File: config.mk
export PLATFORM = ihp-sg13g2
export DESIGN_NAME = conv_sa_pe_gen
export DESIGN_NICKNAME = d
export VERILOG_FILES = /design/src/rtl/conv_sa_pe_gen.sv
export SDC_FILE = /design/constraint.sdc
export NUM_CORES = 1
export LEC_CHECK = 0
export ABC_AREA = 1
export BUFFER_PORTS_ARGS = -buffer_cell sg13g2_buf_2
export CAP_MARGIN = 20
export CORE_MARGIN = 20
export CORE_UTILIZATION = 56
export CTS_CLUSTER_DIAMETER = 80
export DETAILED_ROUTE_END_ITERATION = 16
export PLACE_DENSITY = 0.86
export SKIP_CTS_REPAIR_TIMING = 1
export SYNTH_ARGS = -nofsm -noshare
export SYNTH_HDL_FRONTEND = slang
export SYNTH_SLANG_ARGS = --single-unit
export TNS_END_PERCENT = 1
File: constraint.sdc
create_clock -name clk -period 3.18 [get_ports clk]
set_input_delay 0.636 -clock clk [delete_from_list [all_inputs] [get_ports clk]]
set_output_delay 0.636 -clock clk [all_outputs]
set_load 0.02 [all_outputs]
File: src/rtl/conv_sa_pe_gen.sv
// conv_sa_pe_gen: systolic PE packing NPACK weight lanes against one shared activation.
// Optional macro CONV_SA_PE_SAT_EN: saturating psum narrowing plus per-lane out_sat flags.
module conv_sa_pe_gen #(
  parameter int DW     = 8,
  parameter int NPACK  = 2,
  parameter int ACC_W  = 24,
  parameter int PSUM_W = 19
) (
  input  logic                    clk,
  input  logic                    rst,
  input  logic [NPACK*DW-1:0]     in_w,
  input  logic [DW-1:0]           in_x,
  input  logic                    in_mode,
  input  logic [NPACK*PSUM_W-1:0] in_psum,
  input  logic                    in_en,
  input  logic                    in_rst,
  input  logic                    in_flush,
  output logic [NPACK*DW-1:0]     out_w,
  output logic [DW-1:0]           out_x,
  output logic                    out_mode,
  output logic [NPACK*PSUM_W-1:0] out_psum,
  output logic                    out_en,
  output logic                    out_rst,
  output logic                    out_flush
`ifdef CONV_SA_PE_SAT_EN
  ,
  output logic [NPACK-1:0]        out_sat
`endif
);

  logic [NPACK-1:0][2*DW-1:0]   prod_s;
  logic [NPACK-1:0][2*DW-1:0]   prod_r;
  logic                         mode2_r;
  logic [NPACK-1:0][ACC_W-1:0]  acc_r;
  logic [NPACK-1:0][PSUM_W-1:0] narrow_s;

  // Operands get one extra bit so a single signed multiplier covers both modes
  function automatic logic [2*DW-1:0] lane_mul(input logic [DW-1:0] a, input logic [DW-1:0] b,
                                               input logic sgn);
    logic signed [2*DW+1:0] a_e;
    logic signed [2*DW+1:0] b_e;
    logic signed [2*DW+1:0] p;
    a_e = (2*DW+2)'($signed({sgn & a[DW-1], a}));
    b_e = (2*DW+2)'($signed({sgn & b[DW-1], b}));
    p   = a_e * b_e;
    return p[2*DW-1:0];
  endfunction

  function automatic logic [ACC_W-1:0] prod_ext(input logic [2*DW-1:0] p, input logic sgn);
    logic [ACC_W-1:0] r;
    if (sgn) r = ACC_W'($signed(p));
    else     r = ACC_W'(p);
    return r;
  endfunction

`ifdef CONV_SA_PE_SAT_EN
  localparam logic [ACC_W-1:0] UMAX_C = ACC_W'({PSUM_W{1'b1}});
  localparam logic [ACC_W-1:0] SMAX_C = ACC_W'({(PSUM_W-1){1'b1}});
  localparam logic [ACC_W-1:0] SMIN_C = ~SMAX_C;

  logic                         acc_mode_r;
  logic [NPACK-1:0]             sat_s;

  // Returns {clamped, value}; the lane's range follows the last accumulated mode
  function automatic logic [PSUM_W:0] narrow(input logic [ACC_W-1:0] a, input logic sgn);
    logic [PSUM_W:0] r;
    if (sgn) begin
      if ($signed(a) > $signed(SMAX_C))      r = {1'b1, SMAX_C[PSUM_W-1:0]};
      else if ($signed(a) < $signed(SMIN_C)) r = {1'b1, SMIN_C[PSUM_W-1:0]};
      else                                   r = {1'b0, a[PSUM_W-1:0]};
    end else begin
      if (a > UMAX_C) r = {1'b1, UMAX_C[PSUM_W-1:0]};
      else            r = {1'b0, a[PSUM_W-1:0]};
    end
    return r;
  endfunction
`endif

  // Per-lane products from stage-1 registers and narrowed accumulator views
  always_comb begin
    prod_s   = '0;
    narrow_s = '0;
`ifdef CONV_SA_PE_SAT_EN
    sat_s    = '0;
`endif
    for (int k = 0; k < NPACK; k++) begin
      prod_s[k] = lane_mul(out_w[k*DW +: DW], out_x, out_mode);
`ifdef CONV_SA_PE_SAT_EN
      {sat_s[k], narrow_s[k]} = narrow(acc_r[k], acc_mode_r);
`else
      narrow_s[k] = acc_r[k][PSUM_W-1:0];
`endif
    end
  end

  // Stage 1 pass-through registers and stage 2 product registers
  always_ff @(posedge clk or posedge rst) begin
    if (rst) begin
      out_w     <= '0;
      out_x     <= '0;
      out_mode  <= 1'b0;
      out_en    <= 1'b0;
      out_rst   <= 1'b0;
      out_flush <= 1'b0;
      prod_r    <= '0;
      mode2_r   <= 1'b0;
    end else begin
      out_w     <= in_w;
      out_x     <= in_x;
      out_mode  <= in_mode;
      out_en    <= in_en;
      out_rst   <= in_rst;
      out_flush <= in_flush;
      prod_r    <= prod_s;
      mode2_r   <= out_mode;
    end
  end

  // Stage 3: accumulate, save-and-clear into the psum chain, or shift the chain
  always_ff @(posedge clk or posedge rst) begin
    if (rst) begin
      acc_r    <= '0;
      out_psum <= '0;
`ifdef CONV_SA_PE_SAT_EN
      acc_mode_r <= 1'b0;
      out_sat    <= '0;
`endif
    end else begin
      for (int k = 0; k < NPACK; k++) begin
        if (in_rst) begin
          out_psum[k*PSUM_W +: PSUM_W] <= narrow_s[k];
          acc_r[k]                     <= '0;
        end else begin
          if (in_en) acc_r[k] <= acc_r[k] + prod_ext(prod_r[k], mode2_r);
          else       acc_r[k] <= acc_r[k];
          if (in_flush) out_psum[k*PSUM_W +: PSUM_W] <= in_psum[k*PSUM_W +: PSUM_W];
          else          out_psum[k*PSUM_W +: PSUM_W] <= out_psum[k*PSUM_W +: PSUM_W];
        end
      end
`ifdef CONV_SA_PE_SAT_EN
      if (in_rst) begin
        out_sat    <= sat_s;
        acc_mode_r <= acc_mode_r;
      end else if (in_en) begin
        out_sat    <= out_sat;
        acc_mode_r <= mode2_r;
      end else begin
        out_sat    <= out_sat;
        acc_mode_r <= acc_mode_r;
      end
`endif
    end
  end

endmodule

==> impl_results.md, run 1 <==
- Initial DRC count: around 630
- Starting Density: 57.77%
- Sequential fraction of design power: 36.7%
- DRC viols: 0
- H-tree depth: 5
- Clk slew on worst S/H paths: around 0.03 ns
- Final setup fails: 0
- Vias in the first global route: around 11000
- Critical path required time: 3.43 ns
- Gr usage total: 9.923%
- Clock power share: 24.9%
- CP max-delay cell: dfrbpq_1
- Die X: 238.3 um
- Setup Crit Path Kind: reg -> reg
- Root Buffer: buf_8
- Syn Nets: between 1500 and 2000
- Gr ovfl total: 0
- DR vias/cell: 5.884
- Max clock buf depth: 3
- Largest net degree at the start of global routing: 17
- TritonCTS Buffers: 49
- Synthesized cell area: 22020 sq um
- Crit. End Element: flop
- Cell Int Power: 5.979 mW
- Max-fanout violation count: 1
- # Taps: 0
- Post-Synthesis Cells: 1745
- Worst IR drop on VDD: 10.13 mV
- Pwr Total: 8.742 mW
- Yosys cell types: 31
- Pins Over Slew Limit: 0
- Pwr dens: 352.3 nW/um^2
- Final WL: 43030 um
- Leakage: 995.9 nW
- Total number of vias: 11660
- Status: complete, but fails checks
- Insertion delay of the later-clocked pin in the worst-skew pair: about 0.37 ns
- Max stage delay on crit path: around 0.24 ns
- GP Congestion: 0.5650
- Slew at the pin with the worst max-slew slack: 0.3057 ns
- Syn Area/Cell: 12.62 sq um
- CP max FO: 6
- Initial antenna violation count: 0
- Die Y: 238.3 um
- Final core utilization: roughly 65%
- Fin nets: 2043
- P_sw: 2.762 mW
- # IOs: 134
- Core area: 38120 sq um
- Failing checks: fanout limit
- Fin. Hold Viols: 0
- CTS tree: done
- Hold_ws: 0.3016 ns
- Ratio of cells with drive above 1 in the final layout: 14.48%
- Fmax: about 0.34 GHz
- Row count: between 50 and 60
- Minimum clock period: 2.963 ns
- CP arrival: roughly 3.2 ns
- Combinational power share: 38.4%
- Post-synthesis register bit count: 137
- Buffers on Ports: 133
- DR WL/cell: 21.71 um
- HPWL after DPL: 33700 um
- Number of diodes: 0
- Clock sink count: 137
- Yosys warnings: 1
- DRT Pass-1 Iters: 5
- Switching part of the total: 31.60%
- Startpoint types: flop
- Final Cycle Share: 93.17%
- Setup TNS: 0 ns
- Relative slew slack: roughly 88%
- Max-Cap Viols: 0
- Sequential-to-total area share from yosys stat: 30.48%
- Hold Path Class: reg -> reg
- Antenna viol nets, final: 0
- Clock skew after layout: 0.01396 ns
- Die Area: 56790 sq um
- P&R area growth vs syn: 12.65%
- First-pass GRT wire length: 69840 um
- Most used cell, CP: nand2_2
-- layer usage --
| layer | vias up | routed length [um] | GRT usage (%) |
|---|---|---|---|
| Metal1 | 6119 | - | - |
| Metal2 | 5175 | 21720 | 23.91 |
| Metal3 | 364 | 19210 | 16.15 |
| Metal4 | 4 | 2086 | 0.5018 |
| Metal5 | - | 12 | 0 |
-- Yosys cell counts --
master	n	share of area, %
a21o_1	22	1.3
a21oi_1	77	3.2
a21oi_2	9	0.59
a221oi_1	32	2.1
a22oi_1	14	0.69
and2_1	38	1.6
buf_1	30	0.99
buf_16	2	0.41
buf_2	14	0.58
buf_4	11	0.73
buf_8	13	1.4
dfrbpq_1	137	30
inv_1	200	4.9
inv_16	1	0.16
inv_2	3	0.099
nand2_1	305	10
nand2_2	54	2.7
nand2b_1	56	2.3
nand2b_2	4	0.26
nand3_1	107	4.4
nand3b_1	21	1.2
nand4_1	8	0.40
nor2_1	145	4.8
nor2_2	6	0.30
nor2b_1	41	1.7
nor2b_2	1	0.058
nor3_1	36	1.5
o21ai_1	88	3.6
or2_1	8	0.33
xnor2_1	136	9.0
xor2_1	126	8.3
-- stage by stage --
stage / std cells / setup slack [ns] / cell area (sq um)
2_1_floorplan: 1745 / 0.5131 / 22030
3_3_place_gp: 1906 / 0.3225 / 23060
3_5_place_dp: 1906 / 0.2039 / 23060
4_1_cts: 1964 / 0.1647 / 24610
5_1_grt: 1982 / -0.04201 / 24810
6_report: 1982 / 0.2173 / 24810
-- registers in the layout (all words and copies together), names as in the netlist, 8 cells and up --
name / cells
out_w: 16
prod_r: 32
out_x: 8
acc_r: 38
out_psum: 38
-- cell usage in the layout (no fill, tap or decap), types with 6 or more instances in the layout --
| master | instances |
|---|---|
| dfrbpq_1 | 134 |
| nand2_2 | 55 |
| a21oi_1 | 77 |
| nand2b_1 | 56 |
| xnor2_1 | 136 |
| xor2_1 | 126 |
| nand3b_1 | 21 |
| buf_2 | 147 |
| a21oi_2 | 9 |
| nor2_2 | 6 |
| nand4_1 | 8 |
| a21o_1 | 22 |
| nand2_1 | 304 |
| and2_1 | 38 |
| buf_1 | 96 |
| buf_8 | 33 |
| nor2_1 | 145 |
| buf_4 | 6 |
| a22oi_1 | 14 |
| inv_1 | 208 |
| buf_16 | 16 |
| nor3_1 | 36 |
| nand3_1 | 107 |
| nor2b_1 | 39 |
| o21ai_1 | 88 |
| a221oi_1 | 32 |
| or2_1 | 8 |
-- path summary, 6_finish.rpt --
| check | depth (start not counted) | end | slack [ns] | start |
|---|---|---|---|---|
| worst max-delay path | 28 | prod_r[15] | 0.22 | out_x[7] |
| max in group asynchronous | 6 | out_psum[5] | 1.79 | rst |
| min in group asynchronous | 2 | prod_r[20] | 0.53 | rst |
| worst min-delay path | 2 | out_psum[4] | 0.30 | out_psum[4] |
| worst min register to register | 2 | out_psum[4] | 0.30 | out_psum[4] |
| worst max register to register | 28 | prod_r[15] | 0.22 | out_x[7] |
-- power by group through the flow --
stage / clock [mW] / sequential [mW] / combinational, mW
2_1_floorplan: 0 / 3.22 / 2.64
3_3_place_gp: 0 / 3.21 / 3.09
3_5_place_dp: 0 / 3.22 / 3.23
4_1_cts: 2.19 / 3.21 / 3.27
5_1_grt: 2.29 / 3.25 / 3.73
6_report: 2.18 / 3.21 / 3.36
-- layout make-up --
| type | count | area, sq um |
|---|---|---|
| clock buffers | 49 | 1504 |
| clock inverters | 9 | 48.99 |
| fillers | 1921 | 13310 |
| inverters | 204 | 1147 |
| multi-input cells | 1334 | 13280 |
| flip-flops and latches | 137 | 6717 |
| repair buffers | 249 | 2117 |
-- cells by family (layout without fill, tap and decap cells) --
| family | count (synthesis) | in the layout | share of synthesized area, % |
|---|---|---|---|
| compound gates | 242 | 242 | 11.46 |
| simple gates | 830 | 830 | 31.51 |
| xor+xnor | 262 | 262 | 17.27 |
| buf+inv | 274 | 511 | 9.293 |
| flops | 137 | 137 | 30.48 |
-- worst max-delay path: cells and delay by family (launching register included) --
| kind | cells | cell delay [ns] |
|---|---|---|
| simple gates | 17 | 1.06 |
| xor+xnor | 7 | 1.05 |
| compound gates | 2 | 0.27 |
| flops | 1 | 0.24 |
| buf+inv | 2 | 0.22 |
No activity file was read; power rests on OpenSTA's default activity.
==> inputs of run 2 (changes only) <==
--- a/config.mk
+++ b/config.mk
@@ -8,11 +8,13 @@
 export ABC_AREA = 1
 export BUFFER_PORTS_ARGS = -buffer_cell sg13g2_buf_2
 export CAP_MARGIN = 20
+export CELL_PAD_IN_SITES_DETAIL_PLACEMENT = 1
+export CELL_PAD_IN_SITES_GLOBAL_PLACEMENT = 1
 export CORE_MARGIN = 20
-export CORE_UTILIZATION = 56
+export CORE_UTILIZATION = 42
 export CTS_CLUSTER_DIAMETER = 80
 export DETAILED_ROUTE_END_ITERATION = 16
-export PLACE_DENSITY = 0.86
+export PLACE_DENSITY = 0.84
 export SKIP_CTS_REPAIR_TIMING = 1
 export SYNTH_ARGS = -nofsm -noshare
 export SYNTH_HDL_FRONTEND = slang
==> constraint.sdc (replaced) <==
create_clock -name clk -period 2.7 [get_ports clk]
set_input_delay 0.54 -clock clk [delete_from_list [all_inputs] [get_ports clk]]
set_output_delay 0.54 -clock clk [all_outputs]
set_load 0.02 [all_outputs]
==> run 2 against run 1 <==
Compared with the run above:
- the flow finishes with violations (fanout limit, setup timing)
- sequential share of layout area decreased by 1.1 points
- utilization fell by 14 points
- non-clock buffer count rose by 115
- design area rose by 4.6%
- critical path type unchanged
- critical endpoint unchanged
- largest cell class unchanged
==> impl_results.md, run 2 (synthesized netlist as in run 1, its figures left out) <==
- TritonCTS Buffers: approximately 50
- Failing checks: fanout limit, setup timing
- Core area: 50960 sq um
- Most common cell after layout, fill and taps aside: nand2_1
- Filler cells: 3846
- Pins Over Slew Limit: 0
- Metal3 routed WL: 21500 um
- Slew at the pin with the worst max-slew slack: roughly 0.3 ns
- Most used cell, CP: nand2_2
- Top delay family on crit path: simple AND/OR/NAND/NOR gates
- Root Buffer: buf_8
- Clk slew on worst S/H paths: 0.03 ns
- Vias in the first global route: 12540
- CP max FO: 8
- Clock power share: approximately 24%
- Gr ovfl total: 0
- Ratio of cells with drive above 1 in the final layout: between 10% and 20%
- Fin nets: between 2000 and 2500
- Fin. Hold Viols: 0
- P_sw: 3.562 mW
- Die Area: 72360 sq um
- Die Y: approximately 270 um
- Critical path required time: 2.95 ns
- Non-filler cells, final: 2097
- Number of diodes: 0
- DR vias/cell: about 6
- Gr usage total: 9.401%
- Row count: 59
- WL Metal2: ~30000 um
- Max clock buf depth: 3
- Leakage: 1465 nW
- Final WL: 53260 um
- DR WL/cell: 25.40 um
- CP bufs+invs: 4
- Hold Path Class: in -> reg
- Switching part of the total: 33.08%
- Relative slew slack: 88.05%
- RSZ-0062 raised after global routing: true
- Starting Density: a little over two fifths
- Insertion delay of the later-clocked pin in the worst-skew pair: roughly 0.37 ns
- Clock sink count: 137
- CP max-delay cell: dfrbpq_2
- Setup TNS: -0.8787 ns
- # IOs: 134
- Setup Crit Path Kind: reg -> reg
- Hold_ws: 0.2531 ns
- Final core utilization: 50.94%
- CP arrival: roughly 3.2 ns
- Antenna viol nets, final: 0
- Pwr Total: about 11 mW
- Die X: between 200 and 300 um
- Buffers on Ports: 133
- Combinational power share: 40.6%
- Total number of vias: 12270
- DRT Pass-1 Iters: 5
- Sequential fraction of design power: 35.3%
- Commonest cells after routing, fill and taps aside: nand2_1, inv_1, buf_1, buf_2, nor2_1
- Metal4 WL: around 1900 um
- Max-Cap Viols: 0
- Pwr dens: 414.8 nW/um^2
- Largest net degree at the start of global routing: 17
- H-tree depth: 5
- Initial antenna violation count: 0
- Crit. End Element: flop
- Max stage delay on crit path: 0.20 ns
- DRC viols: 0
- Status: complete, but fails checks
- Top flop regs: acc_r: 38 flops, out_psum: 38 flops, prod_r: 32 flops
- Minimum clock period: 2.909 ns
- Max-fanout violation count: 1
- Clock skew after layout: 0.01147 ns
- Setup WS post-layout: -0.2094 ns
- Startpoint types: flop
- Final Cycle Share: 107.8%
- Placed cells: between 2000 and 2500
- GP Congestion: 0.5367
- CTS tree: done
- P&R area growth vs syn: 17.86%
- First-pass GRT wire length: 82680 um
- Final setup fails: 10
- Cell Int Power: 7.204 mW
- # Taps: 0
- Worst IR drop on VDD: around 11 mV
- Initial DRC count: 604
- HPWL after DPL: 41010 um
- Fmax: 0.3437 GHz
==> run 2: area by class of cell <==
cell class	count	area [sq um]	share of cell area (%)
Clock buffer	49	1504	5.795
Clock inverter	9	48.99	0.1887
Inverter	204	1147	4.418
Multi-Input combinational cell	1334	13320	51.31
Sequential cell	137	6731	25.93
Timing Repair Buffer	364	3206	12.35
==> run 2: routing by layer <==
metal | vias up | track usage, % | share of wire [%]
Metal1 | 6355 | - | -
Metal2 | 5654 | 24.78 | 56
Metal3 | 265 | 13.90 | 40
Metal4 | 0 | 0.1009 | 3.5
Metal5 | - | 0 | 0
==> run 2: path summary, 6_finish.rpt <==
kind / from / cells past startpoint / endpoint / slack, ns
setup / recovery: out_x[7] / 30 / prod_r[15] / -0.21
hold / removal: in_x[2] / 1 / out_x[2] / 0.25
setup reg to reg: out_x[7] / 30 / prod_r[15] / -0.21
hold reg to reg: out_psum[12] / 2 / out_psum[12] / 0.30
max in group asynchronous: rst / 5 / out_w[3] / 1.49
min in group asynchronous: rst / 2 / prod_r[0] / 0.45
==> run 2: power groups by stage <==
| stage | clock network, mW | logic [mW] | registers, mW |
|---|---|---|---|
| final | 2.59 | 4.37 | 3.81 |
| after global routing | 2.70 | 4.81 | 3.85 |
| after CTS | 2.60 | 4.24 | 3.81 |
| after detailed placement | 0 | 4.14 | 3.82 |
| after global placement | 0 | 3.93 | 3.80 |
| after floorplan | 0 | 3.11 | 3.79 |
==> run 2: stage by stage <==
stage	cell area [sq um]	setup slack, ns
after floorplan	22030	0.03306
after global placement	24010	0.02977
after detailed placement	24010	-0.1866
after CTS	25560	-0.2538
after global routing	25960	-0.4393
final	25960	-0.2094
==> inputs of run 3 (changes only) <==
--- a/config.mk
+++ b/config.mk
@@ -14,7 +14,7 @@
 export CORE_UTILIZATION = 42
 export CTS_CLUSTER_DIAMETER = 80
 export DETAILED_ROUTE_END_ITERATION = 16
-export PLACE_DENSITY = 0.84
+export PLACE_DENSITY_LB_ADDON = 0.1
 export SKIP_CTS_REPAIR_TIMING = 1
 export SYNTH_ARGS = -nofsm -noshare
 export SYNTH_HDL_FRONTEND = slang
==> run 3 against run 2 <==
Compared with the run above:
- the run still ends with fanout limit, setup timing unresolved
- final cell count grew 2.9%
- critical path depth grew 2
- die area unchanged
- sequential share of layout area fell by 0.44 points
- maximum frequency grew 1.8%
- clock skew is 0.016 ns higher
==> impl_results.md, run 3 (synthesized netlist as in run 1, its figures left out) <==
- Status: complete, but fails checks
- Failing checks: fanout limit, setup timing
- DRT Pass-1 Iters: 4
- Post-place setup slack: -0.1380 ns
- Clock sink count: 137
- Final setup fails: 8
- Max-Cap Viols: 0
- First-pass GRT wire length: 81430 um
- RSZ-0062 raised after global routing: true
- Setup Crit Path Kind: reg -> reg
- P&R area growth vs syn: 19.62%
- Worst IR drop on VDD: 9.796 mV
- Final core utilization: 51.70%
- Setup TNS: -0.7337 ns
- # IOs: 134
- Startpoint types: flop
- Max clock buf depth: 3
- Clk slew on worst S/H paths: 0.03 ns
- Fin nets: 2218
- Gr usage total: a little under a tenth
- Relative slew slack: a little under nine tenths
- Worst reg2reg setup slack: -0.16 ns
- HPWL after DPL: around 42000 um
- CP arrival: 3.10 ns
- # Taps: 0
- Most common cell after layout, fill and taps aside: nand2_1
- Minimum clock period: 2.857 ns
- Total number of vias: around 12000
- Max stage delay on crit path: ~0.30 ns
- CP max-delay cell: dfrbpq_1
- Die Area: around 72000 sq um
- Max-fanout violation count: 1
- Die Y: 269.0 um
- Initial antenna violation count: 0
- Slew at the pin with the worst max-slew slack: about 0.36 ns
- Row count: 59
- Most used cell, CP: nand2_2
- Core area: 50960 sq um
- Fin. Hold Viols: 0
- Setup WS post-layout: -0.1569 ns
- Clock skew after layout: 0.02752 ns
- Buffers on Ports: 133
- Die X: between 200 and 300 um
- Crit. End Element: flop
- Number of diodes: 0
- Insertion delay of the later-clocked pin in the worst-skew pair: 0.38 ns
- Critical path required time: 2.94 ns
- Pins Over Slew Limit: 0
- GP Congestion: 0.5099
- Initial DRC count: 406
- CTS tree: done
- Ratio of cells with drive above 1 in the final layout: 14.56%
- Final Cycle Share: 105.8%
- Pwr dens: 409.4 nW/um^2
- Largest net degree at the start of global routing: 17
- Hold Path Class: in -> reg
- Commonest cells after routing, fill and taps aside: nand2_1, buf_1, inv_1, buf_2, nor2_1
- DRC viols: 0
- Vias in the first global route: 12550
- Pwr Total: approximately 11 mW
- DR WL/cell: 23.82 um
- CP max FO: 8
- Dpl cell area: 24600 sq um
- DR vias/cell: 5.554
- Leakage: 1457 nW
- Final instance area: 26350 sq um
- Starting Density: 43.22%
- Root Buffer: buf_8
- Fmax: 0.3500 GHz
- Antenna viol nets, final: 0
- H-tree depth: 5
- TritonCTS Buffers: 49
- Top flop regs: acc_r: 38 flops, out_psum: 38 flops, prod_r: 32 flops
- Gr ovfl total: 0
- Final WL: 51370 um
[run 3: worst paths after layout]
check	start	to	cells past startpoint
worst min register to register	out_psum[13]	out_psum[13]	2
worst min-delay path	in_w[15]	out_w[15]	1
worst max register to register	out_x[4]	prod_r[15]	32
max in group asynchronous	rst	out_w[9]	5
worst max-delay path	out_x[4]	prod_r[15]	32
min in group asynchronous	rst	prod_r[10]	3
[run 3: cell type report]
| class | instances | area, sq um |
|---|---|---|
| inverter | 204 | 1147 |
| fill | 3827 | 24610 |
| timing repair buffer | 424 | 3605 |
| clock inverter | 9 | 48.99 |
| multi-input combinational | 1334 | 13330 |
| clock buffer | 49 | 1504 |
| sequential | 137 | 6715 |
[run 3: per-layer routing]
metal	wire length (um)	global-route usage, %	part of all wire [%]
Metal2	29730	24.22	58
Metal3	20880	13.97	41
Metal4	741	0.03563	1.4
Metal5	23	0	0.045
[run 3: worst max-delay path: cells and delay by family, from the launching register on]
family | cells | cell delay, ns
xor+xnor | 2 | 0.38
buf+inv | 6 | 0.44
compound gates | 4 | 0.42
flops | 1 | 0.30
simple gates | 20 | 1.20
[run 3: where the power goes]
group	switching, mW	total (mW)	internal, mW
combinational	2.45	4.43	1.97
clock	0.812	2.58	1.77
sequential	0.245	3.78	3.54
total	3.51	10.8	7.27
[run 3: through the flow]
step / hold slack (ns) / cells
2_1_floorplan: 0.2768 / 1745
3_3_place_gp: 0.2895 / 2085
3_5_place_dp: 0.2932 / 2085
4_1_cts: 0.2335 / 2143
5_1_grt: 0.1628 / 2157
6_report: 0.2420 / 2157
